<file path="src/rtl/cpu_pkg.sv">
// Shared definitions for the multi-cycle 16-bit CPU: FSM state encoding,
// opcode constants and instruction width.
package cpu_pkg;

  localparam int unsigned INSTR_W = 16;

  // Encoding is visible on state_out, so the values are fixed.
  typedef enum logic [2:0] {
    StIdle   = 3'd0,
    StFetch  = 3'd1,
    StDecode = 3'd2,
    StExec   = 3'd3,
    StMem    = 3'd4,
    StWb     = 3'd5,
    StHalt   = 3'd6
  } state_e;

  localparam logic [3:0] OP_LOAD  = 4'b0000;
  localparam logic [3:0] OP_STORE = 4'b0001;
  localparam logic [3:0] OP_CMP0  = 4'b1011;
  localparam logic [3:0] OP_CMP1  = 4'b1100;
  localparam logic [3:0] OP_JMP   = 4'b1110;
  localparam logic [3:0] OP_HLT   = 4'b1111;

  function automatic logic [3:0] opcode_of(input logic [INSTR_W-1:0] instr);
    return instr[INSTR_W-1:INSTR_W-4];
  endfunction

endpackage

</file>
<file path="src/rtl/instr_sequencer.sv">
// Multi-cycle control sequencer for the 16-bit, 4-register datapath.
// Fetches over an imem req/ack handshake into the IR, then walks
// DECODE -> EXEC -> [MEM] -> [WB]. Owns PC, JMP/HLT handling and the
// retired-instruction counter. All reqs/strobes are Moore outputs.
//
// Ports:
//   clk, rst_n        clock, synchronous active-low reset
//   start             level; leaves IDLE when high
//   imem_req/addr/ack instruction fetch handshake, instr_in fetched word
//   ir_out            latched instruction to the external decoder
//   dec_regwrite/memwrite/memtoreg  decoder controls for ir_out
//   dmem_req/we/ack   data memory handshake
//   rf_we             single-cycle register-file write strobe
//   pc_out, state_out, halted, retired  status
module instr_sequencer
  import cpu_pkg::*;
#(
  parameter int unsigned PC_W  = 8,
  parameter int unsigned CNT_W = 16
) (
  input  logic               clk,
  input  logic               rst_n,
  input  logic               start,
  output logic               imem_req,
  output logic [PC_W-1:0]    imem_addr,
  input  logic               imem_ack,
  input  logic [INSTR_W-1:0] instr_in,
  output logic [INSTR_W-1:0] ir_out,
  input  logic               dec_regwrite,
  input  logic               dec_memwrite,
  input  logic               dec_memtoreg,
  output logic               dmem_req,
  output logic               dmem_we,
  input  logic               dmem_ack,
  output logic               rf_we,
  output logic [PC_W-1:0]    pc_out,
  output logic [2:0]         state_out,
  output logic               halted,
  output logic [CNT_W-1:0]   retired
);

  state_e             state_q, state_d;
  logic [PC_W-1:0]    pc_q, pc_d;
  logic [INSTR_W-1:0] ir_q, ir_d;
  logic [CNT_W-1:0]   retired_q, retired_d;
  logic               retire;
  logic [7:0]         jmp_field;
  logic [PC_W-1:0]    jmp_target;
  logic [3:0]         opcode;

  assign opcode    = opcode_of(ir_q);
  assign jmp_field = ir_q[7:0];
  // Jump target field is 8 bits; zero-extended (or truncated) to the PC width.
  assign jmp_target = PC_W'(jmp_field);

  always_ff @(posedge clk) begin
    if (!rst_n) begin
      state_q   <= StIdle;
      pc_q      <= '0;
      ir_q      <= '0;
      retired_q <= '0;
    end else begin
      state_q   <= state_d;
      pc_q      <= pc_d;
      ir_q      <= ir_d;
      retired_q <= retired_d;
    end
  end

  always_comb begin
    state_d = state_q;
    pc_d    = pc_q;
    ir_d    = ir_q;
    retire  = 1'b0;
    unique case (state_q)
      StIdle: begin
        if (start) state_d = StFetch;
      end
      StFetch: begin
        if (imem_ack) begin
          ir_d    = instr_in;
          pc_d    = pc_q + PC_W'(1);
          state_d = StDecode;
        end
      end
      StDecode: begin
        if (opcode == OP_HLT) begin
          state_d = StHalt;
        end else if (opcode == OP_JMP) begin
          pc_d    = jmp_target;
          retire  = 1'b1;
          state_d = StFetch;
        end else begin
          state_d = StExec;
        end
      end
      StExec: begin
        if (dec_memwrite || dec_memtoreg) begin
          state_d = StMem;
        end else if (dec_regwrite) begin
          state_d = StWb;
        end else begin
          retire  = 1'b1;
          state_d = StFetch;
        end
      end
      StMem: begin
        if (dmem_ack) begin
          if (dec_memtoreg) begin
            state_d = StWb;
          end else begin
            retire  = 1'b1;
            state_d = StFetch;
          end
        end
      end
      StWb: begin
        retire  = 1'b1;
        state_d = StFetch;
      end
      StHalt: begin
        state_d = StHalt;
      end
      default: begin
        state_d = StIdle;
      end
    endcase
    retired_d = retired_q + CNT_W'(retire);
  end

  assign imem_req  = (state_q == StFetch);
  assign imem_addr = pc_q;
  assign dmem_req  = (state_q == StMem);
  assign dmem_we   = (state_q == StMem) && dec_memwrite;
  assign rf_we     = (state_q == StWb);
  assign halted    = (state_q == StHalt);
  assign ir_out    = ir_q;
  assign pc_out    = pc_q;
  assign state_out = state_q;
  assign retired   = retired_q;

endmodule

</file>
<file path="config.mk">
export PLATFORM = asap7
export DESIGN_NAME = instr_sequencer
export DESIGN_NICKNAME = d
export VERILOG_FILES = /design/src/rtl/cpu_pkg.sv /design/src/rtl/instr_sequencer.sv
export SDC_FILE = /design/constraint.sdc
export NUM_CORES = 1
export LEC_CHECK = 0
export BUFFER_PORTS_ARGS = -buffer_cell BUFx2_ASAP7_75t_R
export CELL_PAD_IN_SITES_DETAIL_PLACEMENT = 1
export CELL_PAD_IN_SITES_GLOBAL_PLACEMENT = 1
export CORE_ASPECT_RATIO = 0.9
export CORE_UTILIZATION = 40
export CORNER = TC
export DETAILED_ROUTE_END_ITERATION = 6
export GPL_TIMING_DRIVEN = 0
export PLACE_DENSITY_LB_ADDON = 0.12
export SETUP_SLACK_MARGIN = 40.0
export SLEW_MARGIN = 20
export SYNTH_ARGS = -nofsm -noshare
export SYNTH_HDL_FRONTEND = slang
export SYNTH_SLANG_ARGS = --single-unit
</file>
<file path="constraint.sdc">
# times in ps, capacitances in fF
create_clock -name clk -period 330 [get_ports clk]
set_clock_uncertainty 5 [all_clocks]
set_input_delay 33 -clock clk [delete_from_list [all_inputs] [get_ports clk]]
set_output_delay 33 -clock clk [all_outputs]
set_load 0.5 [all_outputs]
</file>
; ---- Word level (Yosys, flattened, before mapping)
; Index checks and enable logic that the tools add are counted.
; Widths: inputs -> output; s select.
[totals]
register_bits = 43
inputBits = 24
word_cells = 46
[op_classes]
n_addsub = 2
eq_ne = 13
muxes = 20
n_reduce_logical = 7
[op_table]
columns = operator, count
row1 = $mux 8, 3
row2 = $mux 3, 7
row3 = $pmux 3 s7, 1
row4 = $add 16x1->16, 1
row5 = $pmux 8 s2, 1
row6 = $eq 3x3->1 const B, 3
row7 = $add 8x1->8 const B, 1
row8 = $eq 4x4->1 const B, 2
row9 = $eq 3x2->1 const B, 2
row10 = $mux 1, 6
row11 = $ne 2x2->1 const B, 3
row12 = $ne 2x1->1 const B, 2
row13 = $pmux 1 s4, 1
row14 = $reduce_and 4->1, 1
row15 = $eq 3x1->1 const B, 1
row16 = $logic_not 3->1, 1
row17 = $reduce_and 3->1, 1
row18 = $mux 2, 1
row19 = $reduce_and 2->1, 1
row20 = $reduce_bool 2->1, 1
row21 = $logic_and 1x1->1, 1
row22 = $logic_or 1x1->1, 1

; ---- Logic depth before layout (Yosys ltp)
; Gate-level depths: netlist of run 1.
[logic_depth]
word_depth = 5
ltp_mapped = 8

; ---- Least setup slack after synthesis of run 1
; No wires, ideal clock.
[synth_timing]
path_type = flip-flop to flip-flop
start = register retired_q[4], in the netlist retired[4]
end = register retired_q[11], in the netlist retired[11]
setup_time_ps = 20.6
arrival_ps = 247.9
t_required_ps = 304.4
setup_slack_ps = 56.5
path_stages_with_launch = 7
path_buffers = 1
period_less_slack_ps = 273.5
cell_sequence = DFFHQNx1 -> OR4x1 -> OR2x2 -> BUFx6f -> OR3x1 -> OR5x1 -> OAI21x1
[synth_between]
elab_chain_cells = 1
[synth_lines]
columns = item, line
row1 = "start, declared", instr_sequencer.sv:45  ; logic [CNT_W-1:0] retired_q, retired_d;
row2 = "start signal, assigned", instr_sequencer.sv:66  ; retired_q <= retired_d;
row3 = $add 16x1->16, instr_sequencer.sv:128  ; retired_d = retired_q + CNT_W'(retire);
; No other way between the ends.
; A chain may end at the register's enable or synchronous reset.

; ---- Worst setup path in the final report of run 1
[layout_timing]
start = register ir_q[14], in the netlist ir_out[14]
end = register retired_q[15], in the netlist retired[15]
[layout_between]
elab_chain_cells = 5
[layout_lines]
columns = item, line
row1 = "start, declared", instr_sequencer.sv:44  ; logic [INSTR_W-1:0] ir_q, ir_d;
row2 = "start signal, assigned", instr_sequencer.sv:65  ; ir_q <= ir_d;
row3 = $eq 4x4->1, instr_sequencer.sv:89  ; end else if (opcode == OP_JMP) begin
row4 = $mux 1, instr_sequencer.sv:89
row5 = $mux 1 (*), instr_sequencer.sv:87  ; if (opcode == OP_HLT) begin
row6 = $pmux 1 s4 (*), instr_sequencer.sv:75  ; unique case (state_q)
row7 = $add 16x1->16 (*), instr_sequencer.sv:128
; Every way passes the cells marked *; elsewhere a longest branch is shown, timed or not.

==> flow_summary.ini, run 1 <==
[worst_hold_path]
hp-class = primary input to register
hold_start = instr_in[12]

[power]
p_int_w = 0.0003625
powerDensity_mw_per_mm2 = 12000
power_switching_w = 0.0001909
leakage_nw = 47.32
clockPowerShare_pct = 15.0
ir_drop_uv = 3165
power_frac_seq_pct = 37.5
p_sw_share_pct = 34.50
pwr-share-comb_pct = 47.5

[logic_synthesis]
synth_nets = 327
synth_top_area_share_pct = 35.22
seq_area_frac_synth_pct = 35.22
synth_cell_types = 28
synthSimpleGateAreaFrac_pct = 28.58
synth_seq_cells = 43
synth.cell_area_sq_um = 35.60
syn_inst = 303
yosysTopAreaCell = DFFHQNx1
syn_area_per_cell_sq_um = 0.1175
synth_top_cells_by_area = DFFHQNx1 35%, OA211x2 8.5%, INVx1 6.0%
synth_comb_area_leader = simple AND/OR/NAND/NOR gates
synth_compound_area_share_pct = 22.73
yosys_warnings = 1
synthAdderAreaFrac_pct = 0
synth_xor_area_share_pct = 0.4505

[global_routing]
grt_pass1_wl_mm = 1.387
overflow = 0
grt_start_max_net_pins = 13
grt_usage_pct = 8.048
grt_pass1_vias = 3057

[die]
io-pin-count = 80
start_util_pct = 41.70
die_area_sq_um = 130.8
coreArea_sq_um = 85.38
die_x_um = 11.94
fp-row-count = 32
die_h_um = 10.95

[routing]
route.m4.wl_um = 72
vias = 3152
post_drt_via_cell_ratio = 6.553
antenna_left = 0
m2_length_um = 354
wl_m3_um = 401
first_pass_iters = 3
drc_errors = 0
wire_per_inst_um = 1.792
wl_um = 862
top_layer = M5
initialDrtViolationCount = 62

[setup_path]
startpoint = ir_out[14]
max_stage_delay_ps = 68
worstSetupStartpointType = register
critical_path_class = register to register
cp.arrival_ps = 321
crit_chain = OR3x1 > OR5x1 > AND4x2 > BUFx3 > OR5x1 > AOI21x1
worst_ep_required_time_ps = 365
cp_slowest_cell = DFFHQNx1
cp_common_cell = OR5x1
cp_max_fo = 7
worstReg2RegStart = ir_out[14]
end_kind = register

[sta]
hold_viol_final = 0
tightest_slew_ps = 88.47
timing.setup.tns_ps = 0
rsz0062_at_grt = yes
max_slew_margin_pct = 72.35
setup_viol = 0
period_minus_slack_ps = 285.7
finalCritPeriodShare_pct = 86.59
fmax_mhz = 3500
slew_viol_final = 0

[final_layout]
syn2layout_area_growth_pct = 29.57
final_layout_size_suffix_gt1_share_pct = 51.32
final_util_pct = 54.03
num_antenna_cells = 0
final_cell_mix = 119 x BUFx2, 49 x INVx1, 43 x DFFHQNx1, 26 x OA211x2, 22 x OR2x2
nNetsFinal = 441
layout_commonest_cell = BUFx2

[clocking]
cts_root_buf = BUFx2
post_cts_resize_count = 0
cts_tree = built
clock_tree.buffer_depth = 2
cts_num_sinks = 43
insertion_delay_ps = 55
clkTransAtPathRegs_ps = 41
cts_made_buffers = 5
htree_levels = 2

[job]
maxCapViolations = 0

[placed_design]
place_congestion = 0.5340
dp_hpwl_um = 652
port_buffers = 79

[run_status]
outcome = completed
## power by group through the flow
| stage | logic, W | registers (W) | clock network, W |
|---|---|---|---|
| global placement | 0.000252 | 0.000216 | 0 |
| CTS | 0.000256 | 0.000208 | 0.0000844 |
| floorplan | 0.000194 | 0.000214 | 0 |
| detailed placement | 0.000252 | 0.000216 | 0 |
| finish | 0.000263 | 0.000208 | 0.0000829 |
| global route | 0.000276 | 0.000209 | 0.0000884 |
## flip-flops by register name (all words and copies together) (netlist names)
signal / flops
ir_out: 16
retired: 16
imem_addr: 8
state_out: 3
## layout make-up
cell class / count / area [sq um]
Tap cell: 64 / 1.866
Timing Repair Buffer: 107 / 7.975
Sequential cell: 43 / 12.54
Inverter: 52 / 2.406
Buffer: 26 / 2.231
Multi-Input combinational cell: 182 / 18.43
Clock buffer: 7 / 0.6853
Fill cell: 707 / 39.25
## Yosys cell counts (all sizes together)
library cell   n
INV           52
DFFHQN        43
BUF           26
OA211         26
OR2           22
AO21          20
OR3           18
OR4           13
AND2          11
AND3          11
NOR2          10
OA21           9
NAND2          8
AND5           5
AOI211         5
AOI21          5
AND4           4
AO32           4
OAI21          4
NOR3           3
OR5            3
XNOR2          1
## critical path, delay by kind of cell (launching register included)
family	cells	cell delay, ps
buffers and inverters	1	25
DFF	1	68
AOI/OAI and AO/OA	1	13
and+or+nand+nor	4	159
## timing repair
item | 4_1_cts | 5_1_grt
hold buffers | 16 | 0
setup endpoints to repair | 1 | 2
setup buffers | 1 | 11
pin swaps | 0 | 6
hold endpoints to repair | 16 | 0
## stage by stage
stage               worst slack (ps)  instances   power, W  instance area [sq um]  hold slack [ps]
CTS                            43.79        470  0.0005490                  45.17            14.57
global route                   39.03        481  0.0005741                  46.13            10.30
global placement               44.82        446  0.0004674                  43.23            61.13
detailed placement             43.22        446  0.0004680                  43.23            61.69
floorplan                      56.46        303  0.0004081                  35.60            47.40
finish                         44.27        481  0.0005535                  46.13            14.28
## routing by layer
metal,vias to the layer above,GRT usage (%)
M7,-,0
M6,0,0
M5,0,2.385
M4,44,3.460
M3,149,15.06
M2,1700,18.60
M1,1259,-
## path summary, 6_finish.rpt
path	slack [ps]	to	cells after the start
hold reg to reg	60	retired[15]	3
hold / removal	14	ir_out[12]	3
setup / recovery	44	retired[15]	6
setup reg to reg	44	retired[15]	6
## kinds of logic (layout without fill, tap and decap cells)
kind of cell    Yosys count  in the layout
compound gates           73             73
flops                    43             43
simple gates            108            108
buf+inv                  78            192
xor+xnor                  1              1
No activity file was read; power rests on OpenSTA's default activity.
==> run 2: changes to the inputs <==
--- a/config.mk
+++ b/config.mk
@@ -13,7 +13,7 @@
 export CORNER = TC
 export DETAILED_ROUTE_END_ITERATION = 6
 export GPL_TIMING_DRIVEN = 0
-export PLACE_DENSITY_LB_ADDON = 0.12
+export PLACE_DENSITY_LB_ADDON = 0.05
 export SETUP_SLACK_MARGIN = 40.0
 export SLEW_MARGIN = 20
 export SYNTH_ARGS = -nofsm -noshare
==> flow_summary.ini, run 2 (synthesis results as in run 1) <==
[placed_design]
place_congestion = 0.5407
dpl-instance-area_sq_um = 43.23
port_buffers = 79
dp_hpwl_um = 652
dp_cells = 446

[global_routing]
grt_usage_pct = 8.193
grt_start_max_net_pins = 14
overflow = 0
grt_pass1_vias = 3160
grt_pass1_wl_mm = 1.404

[routing]
wl_m3_um = 389
wl_um = 860
post_drt_via_cell_ratio = 6.437
drc_errors = 0
route.m4.wl_um = 72
initialDrtViolationCount = 31
m2_length_um = 361
antenna_left = 0
vias = 3096
wire_per_inst_um = 1.788
first_pass_iters = 4

[power]
powerDensity_mw_per_mm2 = 11890
leakage_nw = 47.34
ir_drop_uv = 2915

[setup_path]
worstReg2RegStart = ir_out[14]
reg2reg_depth = 6
cp_slowest_cell = DFFHQNx1
startpoint = ir_out[14]
end_kind = register
worst_ep_required_time_ps = 364
r2r_slack_ps = 46
endpoint = retired[8]
cp.arrival_ps = 319
max_stage_delay_ps = 68
r2r-end = retired[8]
crit_chain = OR3x1 > OR5x1 > AND4x2 > BUFx6f > OR4x1 > AOI21x1
critical_path_class = register to register
cp_max_fo = 10
worstSetupStartpointType = register

[die]
die_area_sq_um = 130.8
io-pin-count = 80
coreArea_sq_um = 85.38
start_util_pct = 41.70
die_h_um = 10.95
die_x_um = 11.94
fp-row-count = 32

[worst_hold_path]
hold_start = instr_in[12]
hp-class = primary input to register

[final_layout]
nNetsFinal = 440
syn2layout_area_growth_pct = 29.53
final_cells = 481
nFillCells = 674
multi_input_area_sq_um = 18.43
final_layout_size_suffix_gt1_share_pct = 51.32
regArea_sq_um = 12.54
fin_area_sq_um = 46.12
layout_commonest_cell = BUFx2
final_util_pct = 54.01
final_cell_mix = 120 x BUFx2, 49 x INVx1, 43 x DFFHQNx1, 26 x OA211x2, 22 x OR2x2
num_antenna_cells = 0

[sta]
finalCritPeriodShare_pct = 86.14
slew_viol_final = 0
hold_viol_final = 0
timing.setup.tns_ps = 0
tightest_slew_ps = 92.65
period_minus_slack_ps = 284.3
rsz0062_at_grt = yes
max_slew_margin_pct = 71.05
setup_viol = 0
fmax_mhz = 3518

[run_status]
outcome = completed

[clocking]
clock_tree.buffer_depth = 2
cts_made_buffers = 5
cts_tree = built
insertion_delay_ps = 57
clkTransAtPathRegs_ps = 42
cts_root_buf = BUFx2
htree_levels = 2
cts_num_sinks = 43

[job]
maxCapViolations = 0
run 2: cell count changes in the layout (fill, tap and decap cells not counted):
cell | previous run | this run
BUFx4f | 1 | 0
BUFx2 | 119 | 120
BUFx10 | 1 | 0
INVx3 | 0 | 2
BUFx3 | 15 | 11
BUFx6f | 4 | 7
run 2: how the worst min path moves through the flow:
stage          depth (start not counted)  slack, ps     endpoint
2_1_floorplan                          1         47    ir_out[0]
3_3_place_gp                           3         61  retired[15]
3_5_place_dp                           3         62  retired[15]
4_1_cts                                3         12    ir_out[9]
5_1_grt                                3         10   ir_out[12]
6_report                               3         13   ir_out[12]
run 2: power by group:
part | switching [W] | total (W) | internal, W
clock network | 0.0000519 | 0.0000729 | 0.0000210
logic | 0.000128 | 0.000267 | 0.000140
registers | 0.0000147 | 0.000208 | 0.000193
run 2: metrics by stage:
stage	setup slack, ps	total power, W	hold slack [ps]
after global placement	45.46	0.0004681	61.16
after detailed placement	44.62	0.0004690	61.79
after global routing	38.99	0.0005716	9.763
after floorplan	56.46	0.0004081	47.40
after CTS	40.19	0.0005399	12.03
final	45.75	0.0005483	13.39
run 2: critical path: cells and delay by family (launching register included):
kind            cells  cell delay [ps]
compound gates      1               13
buf+inv             1               27
flops               1               68
simple gates        4              151
run 2: cell type report:
| cell class | instances | area share, % |
|---|---|---|
| inverter | 52 | 5.217 |
| tap | 64 | 4.047 |
| sequential | 43 | 27.19 |
| buffer | 26 | 5.090 |
| multi-input combinational | 182 | 39.96 |
| timing repair buffer | 106 | 17.23 |
| clock buffer | 6 | 0.9485 |
| clock inverter | 2 | 0.3162 |
run 2: what timing repair did:
action	in CTS	in global routing
setup buffers	1	10
hold endpoints to repair	16	0
setup endpoints to repair	1	6
pin swaps	0	6
hold buffers	16	0
resized for setup	0	2
run 2: routing by layer:
layer  vias to the layer above  part of all wire [%]  GRT usage (%)
M5                           0                   4.2          2.699
M1                        1258                     -              -
M4                          45                   8.4          3.177
M3                         145                    45          15.13
M2                        1648                    42          19.27
M7                           -                     0              0
M6                           0                     0              0
==> run 3: changes to the inputs <==
--- a/config.mk
+++ b/config.mk
@@ -6,6 +6,7 @@
 export NUM_CORES = 1
 export LEC_CHECK = 0
 export BUFFER_PORTS_ARGS = -buffer_cell BUFx2_ASAP7_75t_R
+export CAP_MARGIN = 0
 export CELL_PAD_IN_SITES_DETAIL_PLACEMENT = 1
 export CELL_PAD_IN_SITES_GLOBAL_PLACEMENT = 1
 export CORE_ASPECT_RATIO = 0.9
==> constraint.sdc (replaced) <==
# times in ps, capacitances in fF
create_clock -name clk -period 330 [get_ports clk]
set_clock_uncertainty 5 [all_clocks]
set_input_delay 0 -clock clk [delete_from_list [all_inputs] [get_ports clk]]
set_output_delay 0 -clock clk [all_outputs]
set_load 0.5 [all_outputs]
==> flow_summary.ini, run 3 (synthesis results as in run 1) <==
[power]
ir_drop_uv = 2957
power_frac_seq_pct = 36.5
leakage_nw = 50.45
pwr-share-comb_pct = 50.7
power_switching_w = 0.0002017
powerDensity_mw_per_mm2 = 11720
p_int_w = 0.0003693
clockPowerShare_pct = 12.9
p_sw_share_pct = 35.32

[final_layout]
syn2layout_area_growth_pct = 36.82
nNetsFinal = 476
num_antenna_cells = 0
multi_input_area_sq_um = 18.43
fin_area_sq_um = 48.71
regArea_sq_um = 12.54
nFillCells = 696
final_util_pct = 57.05
final_cell_mix = 154 x BUFx2, 49 x INVx1, 43 x DFFHQNx1, 26 x OA211x2, 22 x OR2x2
final_cells = 517
layout_commonest_cell = BUFx2
final_layout_size_suffix_gt1_share_pct = 55.19

[placed_design]
dpl-instance-area_sq_um = 43.23
dp_cells = 446
place_congestion = 0.5407
dp_slack_ps = 44.62
port_buffers = 79
dp_hpwl_um = 652

[clocking]
cts_tree = built
clkTransAtPathRegs_ps = 44
cts_made_buffers = 5
insertion_delay_ps = 57
cts_root_buf = BUFx2
htree_levels = 2
cts_num_sinks = 43
clock_tree.buffer_depth = 2

[routing]
post_drt_via_cell_ratio = 6.348
wire_per_inst_um = 1.787
vias = 3282
initialDrtViolationCount = 39
wl_um = 924
m2_length_um = 387
route.m4.wl_um = 71
first_pass_iters = 4
drc_errors = 0
wl_m3_um = 427
antenna_left = 0

[die]
fp-row-count = 32
die_x_um = 11.94
die_h_um = 10.95
die_area_sq_um = 130.8
io-pin-count = 80
start_util_pct = 41.70
coreArea_sq_um = 85.38

[sta]
max_slew_margin_pct = 71.36
finalCritPeriodShare_pct = 85.95
period_minus_slack_ps = 283.6
fmax_mhz = 3526
setup_viol = 0
tightest_slew_ps = 91.66
hold_viol_final = 0
timing.setup.tns_ps = 0
rsz0062_at_grt = yes
slew_viol_final = 0
final.setup.worst_slack_ps = 46.36

[setup_path]
worst_ep_required_time_ps = 364
end_kind = register
cp_slowest_cell = DFFHQNx1
max_stage_delay_ps = 69
critical_path_class = register to register
worstSetupStartpointType = register
cp_max_fo = 10
crit_chain = OR3x1 > OR5x1 > AND4x2 > BUFx6f > OR4x1 > AOI21x1
critPathTopFamily = simple AND/OR/NAND/NOR gates
path_buf_inv = 1
cp.arrival_ps = 318

[global_routing]
grt_pass1_vias = 3331
grt_usage_pct = 8.797
overflow = 0
grt_pass1_wl_mm = 1.499
grt_start_max_net_pins = 14

[job]
maxCapViolations = 0

[worst_hold_path]
hp-class = primary input to register

[run_status]
outcome = completed
run 3: timing repair:
action	CTS	global route
pin swaps	0	6
setup buffers	1	10
hold buffers	52	0
resized for setup	0	4
hold endpoints to repair	35	0
endpoints found under the setup margin	1	17
run 3: final cells by class:
type	instances	area share, %
Sequential cell	43	25.74
Inverter	52	4.939
Clock inverter	2	0.2993
Clock buffer	6	0.8979
Timing Repair Buffer	142	21.58
Tap cell	64	3.831
Multi-Input combinational cell	182	37.83
Buffer	26	4.879
run 3: per-layer routing:
metal  vias to the layer above  global-route usage, %  part of all wire (%)
M6                           0                      0                     0
M7                           -                      0                     0
M3                         142                  16.81                    46
M2                        1765                  20.35                    42
M1                        1330                      -                     -
M5                           0                  2.699                   3.9
M4                          45                  3.240                   7.7
run 3: worst min-delay path, stage by stage:
cell    delay (ps)
BUFx2           15
BUFx2           22
BUFx2           30
AND3x1          20
run 3: path summary, 6_finish.rpt:
check | start | endpoint | slack [ps] | cells past startpoint
setup / recovery | ir_out[14] | retired[8] | 46 | 6
hold / removal | rst_n | retired[12] | 3 | 4
setup reg to reg | ir_out[14] | retired[8] | 46 | 6
hold reg to reg | retired[15] | retired[15] | 61 | 3
run 3: power by group through the flow:
stage / clock network [W] / registers, W / logic [W]
after floorplan: 0 / 0.000214 / 0.000194
after global placement: 0 / 0.000216 / 0.000253
after detailed placement: 0 / 0.000216 / 0.000253
after CTS: 0.0000745 / 0.000208 / 0.000277
after global routing: 0.0000796 / 0.000210 / 0.000305
final: 0.0000734 / 0.000208 / 0.000289
run 3: stage by stage:
step,hold slack [ps],power [W]
6_report,3.204,0.0005711
5_1_grt,3.692,0.0005943
4_1_cts,2.794,0.0005597
3_5_place_dp,30.86,0.0004690
3_3_place_gp,30.78,0.0004681
2_1_floorplan,11.03,0.0004081
